File: src/rtl/sub_serial.sv
// ============================================================================
// Module      : sub_serial
// Description : Bit-serial two's-complement subtractor (diff = a - b), LSB
//               first, one borrow flip-flop. Optional signed-overflow output
//               enabled by defining SUB_SERIAL_OVERFLOW_EN.
// Revision    : 1.0 - initial release
// ============================================================================
`default_nettype none

module sub_serial #(
    parameter int WIDTH = 16
) (
    input  logic             clk,
    input  logic             rst_n,
    input  logic             start,
    input  logic [WIDTH-1:0] a,
    input  logic [WIDTH-1:0] b,
    output logic             busy,
    output logic             done,
    output logic [WIDTH-1:0] diff,
    output logic             borrow,
    output logic             zero
`ifdef SUB_SERIAL_OVERFLOW_EN
    ,
    output logic             overflow
`endif
);

    localparam int CNT_W = (WIDTH > 1) ? $clog2(WIDTH) : 1;

    typedef enum logic [1:0] {
        S_IDLE = 2'd0,
        S_RUN  = 2'd1,
        S_DONE = 2'd2
    } state_t;

    state_t             state_q;
    logic [WIDTH-1:0]   a_sr_q;
    logic [WIDTH-1:0]   b_sr_q;
    logic [WIDTH-1:0]   diff_sr_q;
    logic [CNT_W-1:0]   cnt_q;
    logic               borrow_ff_q;

    logic               busy_q;
    logic               done_q;
    logic [WIDTH-1:0]   diff_q;
    logic               borrow_q;
    logic               zero_q;

    logic               bit_d;
    logic               bout_d;
    logic [WIDTH-1:0]   diff_sr_d;
    logic               last_bit_d;

`ifdef SUB_SERIAL_OVERFLOW_EN
    logic               a_msb_q;
    logic               b_msb_q;
    logic               overflow_q;
    logic               overflow_d;
`endif

    // One full-subtractor cell working on the current LSBs of the operands.
    always_comb begin
        bit_d      = a_sr_q[0] ^ b_sr_q[0] ^ borrow_ff_q;
        bout_d     = (~a_sr_q[0] & b_sr_q[0]) | (~(a_sr_q[0] ^ b_sr_q[0]) & borrow_ff_q);
        diff_sr_d  = {bit_d, diff_sr_q[WIDTH-1:1]};
        last_bit_d = (cnt_q == CNT_W'(WIDTH - 1));
    end

`ifdef SUB_SERIAL_OVERFLOW_EN
    always_comb begin
        overflow_d = (a_msb_q != b_msb_q) && (diff_sr_d[WIDTH-1] != a_msb_q);
    end
`endif

    always_ff @(posedge clk or negedge rst_n) begin
        if (!rst_n) begin
            state_q     <= S_IDLE;
            a_sr_q      <= '0;
            b_sr_q      <= '0;
            diff_sr_q   <= '0;
            cnt_q       <= '0;
            borrow_ff_q <= 1'b0;
            busy_q      <= 1'b0;
            done_q      <= 1'b0;
            diff_q      <= '0;
            borrow_q    <= 1'b0;
            zero_q      <= 1'b0;
`ifdef SUB_SERIAL_OVERFLOW_EN
            a_msb_q     <= 1'b0;
            b_msb_q     <= 1'b0;
            overflow_q  <= 1'b0;
`endif
        end else begin
            done_q <= 1'b0;
            case (state_q)
                S_IDLE, S_DONE: begin
                    if (start) begin
                        a_sr_q      <= a;
                        b_sr_q      <= b;
                        diff_sr_q   <= '0;
                        cnt_q       <= '0;
                        borrow_ff_q <= 1'b0;
                        busy_q      <= 1'b1;
                        state_q     <= S_RUN;
`ifdef SUB_SERIAL_OVERFLOW_EN
                        a_msb_q     <= a[WIDTH-1];
                        b_msb_q     <= b[WIDTH-1];
`endif
                    end else begin
                        busy_q  <= 1'b0;
                        state_q <= S_IDLE;
                    end
                end
                S_RUN: begin
                    a_sr_q      <= a_sr_q >> 1;
                    b_sr_q      <= b_sr_q >> 1;
                    diff_sr_q   <= diff_sr_d;
                    borrow_ff_q <= bout_d;
                    cnt_q       <= cnt_q + CNT_W'(1);
                    // Result registers move only here, so they hold through RUN.
                    if (last_bit_d) begin
                        state_q  <= S_DONE;
                        busy_q   <= 1'b0;
                        done_q   <= 1'b1;
                        diff_q   <= diff_sr_d;
                        borrow_q <= bout_d;
                        zero_q   <= (diff_sr_d == '0);
`ifdef SUB_SERIAL_OVERFLOW_EN
                        overflow_q <= overflow_d;
`endif
                    end
                end
                default: begin
                    busy_q  <= 1'b0;
                    state_q <= S_IDLE;
                end
            endcase
        end
    end

    assign busy   = busy_q;
    assign done   = done_q;
    assign diff   = diff_q;
    assign borrow = borrow_q;
    assign zero   = zero_q;
`ifdef SUB_SERIAL_OVERFLOW_EN
    assign overflow = overflow_q;
`endif

endmodule

`default_nettype wire
File: config.mk
export PLATFORM = asap7
export DESIGN_NAME = sub_serial
export DESIGN_NICKNAME = d
export VERILOG_FILES = /design/src/rtl/sub_serial.sv
export SDC_FILE = /design/constraint.sdc
export NUM_CORES = 1
export LEC_CHECK = 0
export BUFFER_PORTS_ARGS = -buffer_cell BUFx2_ASAP7_75t_R
export CAP_MARGIN = 10
export CELL_PAD_IN_SITES_DETAIL_PLACEMENT = 1
export CELL_PAD_IN_SITES_GLOBAL_PLACEMENT = 1
export CORE_MARGIN = 1.2
export CORE_UTILIZATION = 40
export CORNER = BC
export CTS_BUF_LIST = BUFx16f_ASAP7_75t_R
export DETAILED_ROUTE_END_ITERATION = 10
export PLACE_DENSITY_LB_ADDON = 0.1
export SYNTH_ARGS = -nofsm -noshare
export SYNTH_HDL_FRONTEND = slang
export SYNTH_SLANG_ARGS = --single-unit
File: constraint.sdc
# times in ps, capacitances in fF
create_clock -name clk -period 514 [get_ports clk]
set_input_delay 51.4 -clock clk [delete_from_list [all_inputs] [get_ports clk]]
set_output_delay 51.4 -clock clk [all_outputs]
set_load 1 [all_outputs]
== Word level (Yosys, flattened, before mapping) ==
Index checks and enable logic that the tools add are counted.

* ROM bits: 0
* Bits in writable memories: 0
* Memories kept: 0
* Input bits: 35
* Latch bits: 0
* Logic and storage cells: 48
* Register bits after elaboration: 75

* Divide/modulo/power cells: 0
* Bitwise logic cells: 7
* Magnitude comparators: 0
* Equal/unequal tests: 5
* $mul: 0
* Reduce and logical (&&, ||, !) cells: 6
* $add $sub $neg: 1
* Shift operators: 0
* Muxes and demuxes: 18

{| class="wikitable"
|+ Operators by type and width
! kind !! count
|-
| $pmux 16 s2 || 3
|-
| $mux 16 || 3
|-
| $logic_not 16->1 || 1
|-
| $pmux 4 s2 || 1
|-
| $mux 1 || 6
|-
| $add 4x1->4 const B || 1
|-
| $eq 4x4->1 const B || 1
|-
| $mux 4 || 1
|-
| $ne 2x2->1 const B || 2
|-
| $pmux 1 s2 || 2
|-
| $pmux 2 s2 || 1
|-
| $reduce_and 2->1 || 2
|-
| $and 1x1->1 || 2
|-
| $eq 2x1->1 const B || 1
|-
| $eq 2x2->1 const B || 1
|-
| $logic_not 2->1 || 1
|-
| $mux 2 || 1
|-
| $not 1->1 || 2
|-
| $reduce_bool 2->1 || 1
|-
| $reduce_or 2->1 || 1
|-
| $xor 1x1->1 || 2
|-
| $or 1x1->1 || 1
|}

== Depth between registers and ports, before layout ==
Gate-level depths: netlist of run 1.

* Word-level depth: 5
* Depth in mapped cells: 7
* Mapped depth without buffers: 6

== Worst setup path before layout of run 1 ==
OpenSTA, ideal clock, no wires.

* Path type: register -> register
* From: reg cnt_q[0]
* To: reg diff_q[9], in the netlist diff[9]
* Data arrival time: 173.2 ps
* Stages on the path, launching flop included: 7
* Setup slack: 325.6 ps
* Buffers on the path: 2
* Data required time: 498.8 ps
* Cells stage by stage: DFFASRHQNx1 OR3x2 OR4x2 BUFx6f BUFx12f AND2x4 AOI21x1

* Longest elaborated chain between the ends: 2

{| class="wikitable"
|+ Ends and longest elaborated chain
! item !! line !! text
|-
| start, declared || 41 || <nowiki>logic [CNT_W-1:0] cnt_q;</nowiki>
|-
| start signal, assigned || 120 || <nowiki>cnt_q <= cnt_q + CNT_W'(1);</nowiki>
|-
| $eq 4x4->1 || 67 || <nowiki>last_bit_d = (cnt_q == CNT_W'(WIDTH - 1));</nowiki>
|-
| $reduce_and 2->1 (no line) || - ||
|-
| end signal, assigned || 126 || <nowiki>diff_q <= diff_sr_d;</nowiki>
|-
| end, declared || 46 || <nowiki>logic [WIDTH-1:0] diff_q;</nowiki>
|}

Every way passes these cells.
A chain may end at the register's enable or synchronous reset.

== Worst setup path in the final report of run 1 ==
* From: reg state_q[0]
* To: reg cnt_q[3]

* Longest elaborated chain between the ends: 4

{| class="wikitable"
|+ Ends and longest elaborated chain
! item !! line !! text
|-
| start, declared || 37 || <nowiki>state_t state_q;</nowiki>
|-
| start signal, assigned || 78 || <nowiki>state_q <= S_IDLE;</nowiki>
|-
| start signal, assigned || 105 || <nowiki>state_q <= S_RUN;</nowiki>
|-
| start signal, assigned || 112 || <nowiki>state_q <= S_IDLE;</nowiki>
|-
| $eq 2x2->1 / $logic_not 2->1 (equally long branches) || 96 || <nowiki>case (state_q)</nowiki>
|-
| $reduce_or 2->1 || 96 ||
|-
| $ne 2x2->1 (no line) / $reduce_bool 2->1 (equally long branches) || - ||
|-
| $reduce_and 2->1 (no line) || - ||
|}

Parallel ways exist; a longest one is shown, timed or not.

==> metrics, run 1 <==
worst r2r path cells=4; Peak VDD IR=6.51 mV; endpoints failing setup=0; wire per inst=1.79 um; number of global-route vias before repair=3,188; CP Data Required Time=537 ps; Std-Cell Rows=39; Initial Util=0.417; hold wc startpoint=a[0]; via count=3,145; root buffer selected by CTS=BUFx16f; Final Slew Violations=0; diode count=0; FF-to-FF setup slack=210 ps; Post-layout nets=446; CTS tree=done; global placement routability congestion=0.493; Max-Cap Viols=0; Worst-Margin Slew=296 ps; fin crit share=0.591; Clock Sinks=73; RSZ-0062 raised after global routing=false; die area=177 um2; CTS Buffer Depth=2; Worst R2R Start=state_q[0]$_DFFE_PN0P_; CTS Buf Count=9; #FFs+latches synth=73; CTS H-tree lvls=3; outcome=completed; PwrDens=18,700 nW/um2; crit path time final=304 ps; Clock Skews=4.05 ps; Final TNS setup=0 ps; placed wire-length estimate=590 um; CP endpoint kind=flop; synthesized area=47.6 um2; Unique masters post-synth=27; clock slew at reported path FFs=8 ps; router iterations before antenna repair=4; die height=13.3 um; Synth area leader=DFFASRHQNx1; Area Overhead vs Synth=23.2%; Total Power=1.10 mW; sequential fraction of the synthesis area=0.581; largest net degree at the start of global routing=74; Yosys warning count=1; io pins=55; first-pass GRT wire length=1490 um; dpl cells=477; WHS=29.5 ps; residual DRC count=0; Hold Path Class=input pin to flop; most frequent cells in the layout=DFFASRHQNx1 (73), TIEHIx1 (73), INVx1 (57), BUFx2 (54), AO21x1 (36); CP arrival=327 ps; Synth top area share=0.581; initial drt markers=113; final hold vios=0; cts repair resizes=0; core footprint=114 um2; Non-Filler Instances=493; aggregate global routing overflow=0; post-route ant nets=0; synth top area cells=DFFASRHQNx1 (58%), AO32x1 (7.6%), AO21x1 (6.6%), INVx1 (5.2%), OAI22x1 (4.9%); worst setup path startpoint=state_q[0]$_DFFE_PN0P_; maximum net fanout on the critical path=35; DR vias/cell=6.38; count of input and output buffers=54; fillers=767; Avg Inst Size Synth=0.164 um2; Clock Latency Late Sink=38 ps; layout cell share with drive strength beyond 1=0.234; CP startpoint kind=flop; fin util=0.513; Die X=13.3 um; Max-slew headroom=0.0747; Total GRT Usage=0.0646; kind of critical path=flop to flop; post-CTS setup buffer count=0; WL final=881 um; hold depth=2; Static Leak=24.6 nW; # hold bufs at CTS=0; Max Fclk=3.29 GHz; Post-Syn Instances=291
[metrics by stage]
stage,cell area (um2),setup WS [ps]
5_1_grt,58.7,199
3_5_place_dp,55.3,226
3_3_place_gp,55.2,233
4_1_cts,58.7,224
6_report,58.7,210
2_1_floorplan,50.8,326
[registers in the layout, summed over array words and instances (netlist names)]
name         flops
diff_sr_q       15
borrow_ff_q      1
b_sr_q          16
state_q          2
zero             1
a_sr_q          16
cnt_q            4
diff            16
done             1
borrow           1
[worst paths after layout]
path                                       endpoint
max in group asynchronous  diff_sr_q[4]$_DFFE_PN0P_
setup / recovery               cnt_q[3]$_DFFE_PN0P_
setup reg to reg               cnt_q[3]$_DFFE_PN0P_
min in group asynchronous     a_sr_q[8]$_DFFE_PN0P_
hold reg to reg             borrow_ff_q$_DFFE_PN0P_
hold / removal                a_sr_q[0]$_DFFE_PN0P_
[cell usage after synthesis, drive strengths merged]
cell type	instances
AND2	20
AND3	2
AND4	2
AND5	2
AO21	36
AO221	1
AO32	31
AOI21	17
BUF	19
DFFASRHQN	73
FA	1
INV	58
NAND2	1
NOR2	2
OA21	2
OAI21	3
OAI22	16
OR2	1
OR3	2
OR4	1
TIEHI	1
[worst max-delay path, cell delays in order, from the launching register on]
cell and delay, ps:
DFFASRHQNx1 49, INVx1 68, NAND2x1 101, OAI21x1 24, OA21x2 19
[logic make-up after synthesis]
| kind of cell | count (synthesis) | synth area share |
|---|---|---|
| AOI/OAI and AO/OA | 106 | 0.247 |
| buffers and inverters | 77 | 0.0915 |
| DFF | 73 | 0.581 |
| and+or+nand+nor | 33 | 0.0750 |
| adders and majority gates | 1 | 0.00429 |
| other | 1 | 0.000918 |
[layout make-up]
cell class              instances  area (um2)  share of cell area
flip-flops and latches         73        27.7               0.472
multi-input cells             140        15.6               0.265
repair buffers                 55        4.08              0.0696
tie cells                      73        3.19              0.0544
clock buffers                   9        2.89              0.0492
inverters                      58        2.55              0.0435
well taps                      78        2.27              0.0388
clock inverters                 7       0.452             0.00770
[layer usage]
metal / routed length, um / global-route usage / up-vias
M1: - / - / 1163
M2: 326 / 0.137 / 1781
M3: 438 / 0.125 / 157
M4: 72 / 0.0246 / 44
M5: 43 / 0.0315 / 0
M6: 0 / 0 / 0
M7: 0 / 0 / -
[report_power, final]
group / internal (mW) / switching [mW]
Sequential: 0.350 / 0.0797
Clock: 0.164 / 0.0954
Combinational: 0.214 / 0.197
Total: 0.727 / 0.372
Power figures use the tool's default switching activity.
==> run 2, diff against run 1 <==
==> constraint.sdc (replaced) <==
# times in ps, capacitances in fF
create_clock -name clk -period 248 [get_ports clk]
set_input_delay 24.8 -clock clk [delete_from_list [all_inputs] [get_ports clk]]
set_output_delay 24.8 -clock clk [all_outputs]
set_load 1 [all_outputs]
==> run 2 against run 1 <==
Effect of this change:
- clock skew is 1.5 ps lower
- via count is 2.8% higher
- critical path depth grew 1
- utilization grew 0.82 points
- total power is 110% higher
- die area did not move
- register-to-register slack worse by 170 ps
- first-iteration DRC count is 17% lower
- setup slack got worse by 170 ps
- clock-buffer cell count unchanged
- sequential share of layout area is 0.74 points lower
- global-route usage increased by 0.11 points
- critical endpoint is now diff[1]$_DFFE_PN0P_
==> metrics, run 2 (synthesized netlist as in run 1, its figures left out) <==
CP Cell Sequence=OR3x2 > OR4x2 > BUFx3 > AND2x2 > AOI21x1 (was INVx1 > NAND2x1 > OAI21x1 > OA21x2); Final Slew Violations=0 (unchanged); Static Leak=25.7 nW (was 24.6 nW); post-CTS setup buffer count=0 (unchanged); global placement routability congestion=0.489 (was 0.493); fin crit share=0.828 (was 0.591); Std-Cell Rows=39 (unchanged); most frequent cells in the layout=DFFASRHQNx1 (73), TIEHIx1 (73), INVx1 (64), BUFx2 (54), AO21x1 (36) (was DFFASRHQNx1 (73), TIEHIx1 (73), INVx1 (57), BUFx2 (54), AO21x1 (36)); initial drt markers=94 (was 113); CP endpoint kind=flop (unchanged); io pins=55 (unchanged); Worst-Margin Slew=124 ps (was 296 ps); Total Power=2.28 mW (was 1.10 mW); kind of critical path=flop to flop (unchanged); CP Data Required Time=268 ps (was 537 ps); die area=177 um2 (unchanged); core footprint=114 um2 (unchanged); CTS H-tree lvls=3 (unchanged); Max-Cap Viols=0 (unchanged); fillers=767 (unchanged); wire per inst=1.81 um (was 1.79 um); Worst path top cell family by delay=simple AND/OR/NAND/NOR gates (unchanged); pre-CTS WS=45.4 ps (was 226 ps); placed wire-length estimate=648 um (was 590 um); residual DRC count=0 (unchanged); Final TNS setup=0 ps (unchanged); Clock Latency Late Sink=37 ps (was 38 ps); Clock Sinks=73 (unchanged); final worst slack=42.6 ps (was 210 ps); layout cell share with drive strength beyond 1=0.237 (was 0.234); Peak VDD IR=13.4 mV (was 6.51 mV); dpl cells=488 (was 477); CP startpoint kind=flop (unchanged); crit path time final=205 ps (was 304 ps); endpoints failing setup=0 (unchanged); RSZ-0062 raised after global routing=false (unchanged); first-pass GRT wire length=1530 um (was 1490 um); Post-layout nets=457 (was 446); Max-slew headroom=0.614 (was 0.0747); Clock Skews=2.52 ps (was 4.05 ps); root buffer selected by CTS=BUFx16f (unchanged); Die X=13.3 um (unchanged); clock slew at reported path FFs=8 ps (about the same); cts repair resizes=0 (unchanged); Max Fclk=4.87 GHz (was 3.29 GHz); via count=3,234 (was 3,145); outcome=completed (unchanged); final hold vios=0 (unchanged); maximum net fanout on the critical path=19 (was 35); CP arrival=226 ps (was 327 ps); Non-Filler Instances=504 (was 493); number of global-route vias before repair=3,254 (was 3,188); CTS tree=done (unchanged); die height=13.3 um (unchanged); CP bufs+invs=1 (unchanged); aggregate global routing overflow=0 (unchanged); router iterations before antenna repair=4 (unchanged); Initial Util=0.417 (unchanged); CTS Buf Count=9 (unchanged); largest net degree at the start of global routing=74 (unchanged); WL final=910 um (was 881 um); CP max stage cell=DFFASRHQNx1 (was NAND2x1); Hold Path Class=input pin to asynchronous set/reset pin (was input pin to flop); # hold bufs at CTS=0 (unchanged); PwrDens=38,300 nW/um2 (was 18,700 nW/um2); Total GRT Usage=0.0657 (was 0.0646); CTS Buffer Depth=2 (unchanged); post-route ant nets=0 (unchanged); diode count=0 (unchanged); DR vias/cell=6.42 (was 6.38); count of input and output buffers=54 (unchanged); Area Overhead vs Synth=25.1% (was 23.2%); Crit path largest cell delay=53 ps (was 101 ps)
==> run 2: changes by cell type in the layout (fill, tap and decap cells not counted) <==
cell and delta:
BUFx3 +9, BUFx6f +2, INVx2 -4, INVx1 +7, INVx3 -3
==> run 2: stage by stage <==
stage / hold slack [ps] / util / area (um2)
3_3_place_gp: 38.8 / 0.494 / 56.4
4_1_cts: 4.18 / 0.521 / 59.6
3_5_place_dp: 39.4 / 0.494 / 56.4
2_1_floorplan: 7.90 / - / 50.8
6_report: 1.50 / 0.521 / 59.6
5_1_grt: 2.94 / 0.521 / 59.6
==> run 2: cell type report <==
type                    count  area, um2  share of cell area
clock inverters             7      0.306             0.00514
inverters                  58       2.55              0.0428
clock buffers               9       2.89              0.0484
repair buffers             66       5.16              0.0866
well taps                  78       2.27              0.0382
flip-flops and latches     73       27.7               0.464
multi-input cells         140       15.6               0.261
tie cells                  73       3.19              0.0536
==> run 2: final timing paths <==
kind / start / end / slack (ps) / depth (start not counted)
worst max-delay path: cnt_q[0]$_DFFE_PN0P_ / diff[1]$_DFFE_PN0P_ / 43 / 5
min in group clk: a[0] / a_sr_q[0]$_DFFE_PN0P_ / 5 / 2
worst max register to register: cnt_q[0]$_DFFE_PN0P_ / diff[1]$_DFFE_PN0P_ / 43 / 5
worst min register to register: borrow_ff_q$_DFFE_PN0P_ / borrow_ff_q$_DFFE_PN0P_ / 41 / 1
worst min-delay path: rst_n / a_sr_q[8]$_DFFE_PN0P_ / 1 / 2
max in group asynchronous: rst_n / diff_sr_q[14]$_DFFE_PN0P_ / 203 / 2
==> run 2: power breakdown <==
group / switching (mW) / internal (mW)
clock network: 0.183 / 0.334
registers: 0.163 / 0.724
logic: 0.422 / 0.454
==> run 2: metal layers <==
layer / global-route usage / routed length (um) / vias to the layer above
M1: - / - / 1185
M2: 0.139 / 344 / 1836
M3: 0.135 / 459 / 172
M4: 0.0202 / 70 / 41
M5: 0.0278 / 37 / 0
M6: 0 / 0 / 0
M7: 0 / 0 / -
==> run 3, diff against run 2 <==
==> constraint.sdc (replaced) <==
# times in ps, capacitances in fF
create_clock -name clk -period 210 [get_ports clk]
set_input_delay 21 -clock clk [delete_from_list [all_inputs] [get_ports clk]]
set_output_delay 21 -clock clk [all_outputs]
set_load 1 [all_outputs]
==> run 3 against run 2 <==
Effect of this change:
- register-to-register slack worse by 26 ps
- routed wire length is 1.5% higher
- setup slack worse by 26 ps
- clock skew hardly changed
- non-clock buffer count is 8 higher
- combinational power is 21% higher
- global-route usage hardly changed
- sequential power is 17% higher
- largest power group is now combinational logic
==> metrics, run 3 (synthesized netlist as in run 1, its figures left out) <==
outcome=completed (unchanged); Multi-input gate area=15.6 um2 (unchanged); Post-layout nets=465 (was 457); Std-Cell Rows=39 (unchanged); Total Power=2.72 mW (was 2.28 mW); first-pass GRT wire length=1540 um (was 1530 um); Hold Path Class=input pin to flop (was input pin to asynchronous set/reset pin); core footprint=114 um2 (unchanged); CP endpoint kind=flop (unchanged); most frequent cells in the layout=DFFASRHQNx1 (73), TIEHIx1 (73), BUFx2 (60), INVx1 (59), AO21x1 (36) (was DFFASRHQNx1 (73), TIEHIx1 (73), INVx1 (64), BUFx2 (54), AO21x1 (36)); initial drt markers=90 (was 94); die height=13.3 um (unchanged); CP startpoint kind=flop (unchanged); root buffer selected by CTS=BUFx16f (unchanged); fin util=0.529 (was 0.521); crit path time final=193 ps (was 205 ps); Static Leak=26.5 nW (was 25.7 nW); count of input and output buffers=54 (unchanged); diode count=0 (unchanged); CTS Buf Count=9 (unchanged); number of global-route vias before repair=3,295 (was 3,254); Max-Cap Viols=0 (unchanged); final hold vios=0 (unchanged); residual DRC count=0 (unchanged); endpoints failing setup=0 (unchanged); CTS H-tree lvls=3 (unchanged); Final TNS setup=0 ps (unchanged); die area=177 um2 (unchanged); Worst-Margin Slew=161 ps (was 124 ps); layout cell share with drive strength beyond 1=0.263 (was 0.237); CP arrival=215 ps (was 226 ps); Clock Latency Late Sink=37 ps (about the same); PwrDens=45,000 nW/um2 (was 38,300 nW/um2); CTS tree=done (unchanged); io pins=55 (unchanged); DR vias/cell=6.34 (was 6.42); CP Data Required Time=231 ps (was 268 ps); Peak VDD IR=15.4 mV (was 13.4 mV); Non-Filler Cell Area, Final=60.4 um2 (was 59.6 um2); fin crit share=0.921 (was 0.828); aggregate global routing overflow=0 (unchanged); # hold bufs at CTS=6 (was 0); cts repair resizes=0 (unchanged); router iterations before antenna repair=3 (was 4); CTS Buffer Depth=2 (unchanged); register area=27.7 um2 (unchanged); Max-slew headroom=0.496 (was 0.614); kind of critical path=flop to flop (unchanged); RSZ-0062 raised after global routing=false (unchanged); placed wire-length estimate=648 um (about the same); Total GRT Usage=0.0654 (was 0.0657); fillers=758 (was 767); largest net degree at the start of global routing=73 (was 74); maximum net fanout on the critical path=2 (was 19); wire per inst=1.80 um (was 1.81 um); Die X=13.3 um (unchanged); post-route ant nets=0 (unchanged); Initial Util=0.417 (unchanged); Max Fclk=5.17 GHz (was 4.87 GHz); global placement routability congestion=0.488 (was 0.489); Clock Skews=2.53 ps (was 2.52 ps); Clock Sinks=73 (unchanged); WL final=924 um (was 910 um); via count=3,244 (was 3,234); Final Slew Violations=0 (unchanged); post-CTS setup buffer count=0 (unchanged); placement-stage cell area=56.7 um2 (was 56.4 um2); clock slew at reported path FFs=8 ps (about the same); Area Overhead vs Synth=26.8% (was 25.1%)
==> run 3: changes by cell type in the layout (fill, tap and decap cells not counted) <==
cell	change
BUFx2	+6
BUFx6f	+2
INVx1	-5
INVx3	+1
INVx2	+4
==> run 3: final cells by class <==
| class | instances | share of cell area |
|---|---|---|
| sequential | 73 | 0.458 |
| multi-input combinational | 140 | 0.257 |
| timing repair buffer | 74 | 0.0975 |
| tie | 73 | 0.0528 |
| clock buffer | 9 | 0.0478 |
| inverter | 58 | 0.0422 |
| tap | 78 | 0.0376 |
| clock inverter | 7 | 0.00652 |
==> run 3: critical path, cell delays in order, from the launching register on <==
cell         delay (ps)
DFFASRHQNx1          51
FAx1                 51
INVx1                16
AND5x1               31
AO21x1               14
OA21x2               15
==> run 3: worst paths after layout <==
path / end / start / slack (ps) / cells past startpoint
setup / recovery: zero$_DFFE_PN0P_ / a_sr_q[0]$_DFFE_PN0P_ / 17 / 5
hold / removal: b_sr_q[15]$_DFFE_PN0P_ / start / 2 / 2
setup reg to reg: zero$_DFFE_PN0P_ / a_sr_q[0]$_DFFE_PN0P_ / 17 / 5
hold reg to reg: borrow_ff_q$_DFFE_PN0P_ / borrow_ff_q$_DFFE_PN0P_ / 40 / 1
max in group asynchronous: a_sr_q[2]$_DFFE_PN0P_ / rst_n / 139 / 4
min in group asynchronous: a_sr_q[8]$_DFFE_PN0P_ / rst_n / 11 / 4
==> run 3: through the flow <==
stage	hold WS [ps]	std cells	setup slack [ps]
2_1_floorplan	4.10	363	21.6
3_3_place_gp	14.7	490	23.9
3_5_place_dp	14.8	490	20.0
4_1_cts	0.713	512	16.7
5_1_grt	1.66	512	9.72
6_report	2.27	512	16.6
==> run 3: power by group <==
group	leakage, nW	internal, mW	switching (mW)
combinational	15.1	0.546	0.513
clock	3.15	0.398	0.226
sequential	8.25	0.855	0.183
==> run 3: metal layers <==
metal  wire, um  part of all wire  GRT usage  vias to the layer above
M3          454              0.49      0.129                      141
M6            0                 0          0                        0
M7            0                 0          0                        -
M4           68             0.074     0.0211                       43
M5           43             0.047     0.0310                        0
M1            -                 -          -                     1201
M2          357              0.39      0.141                     1859
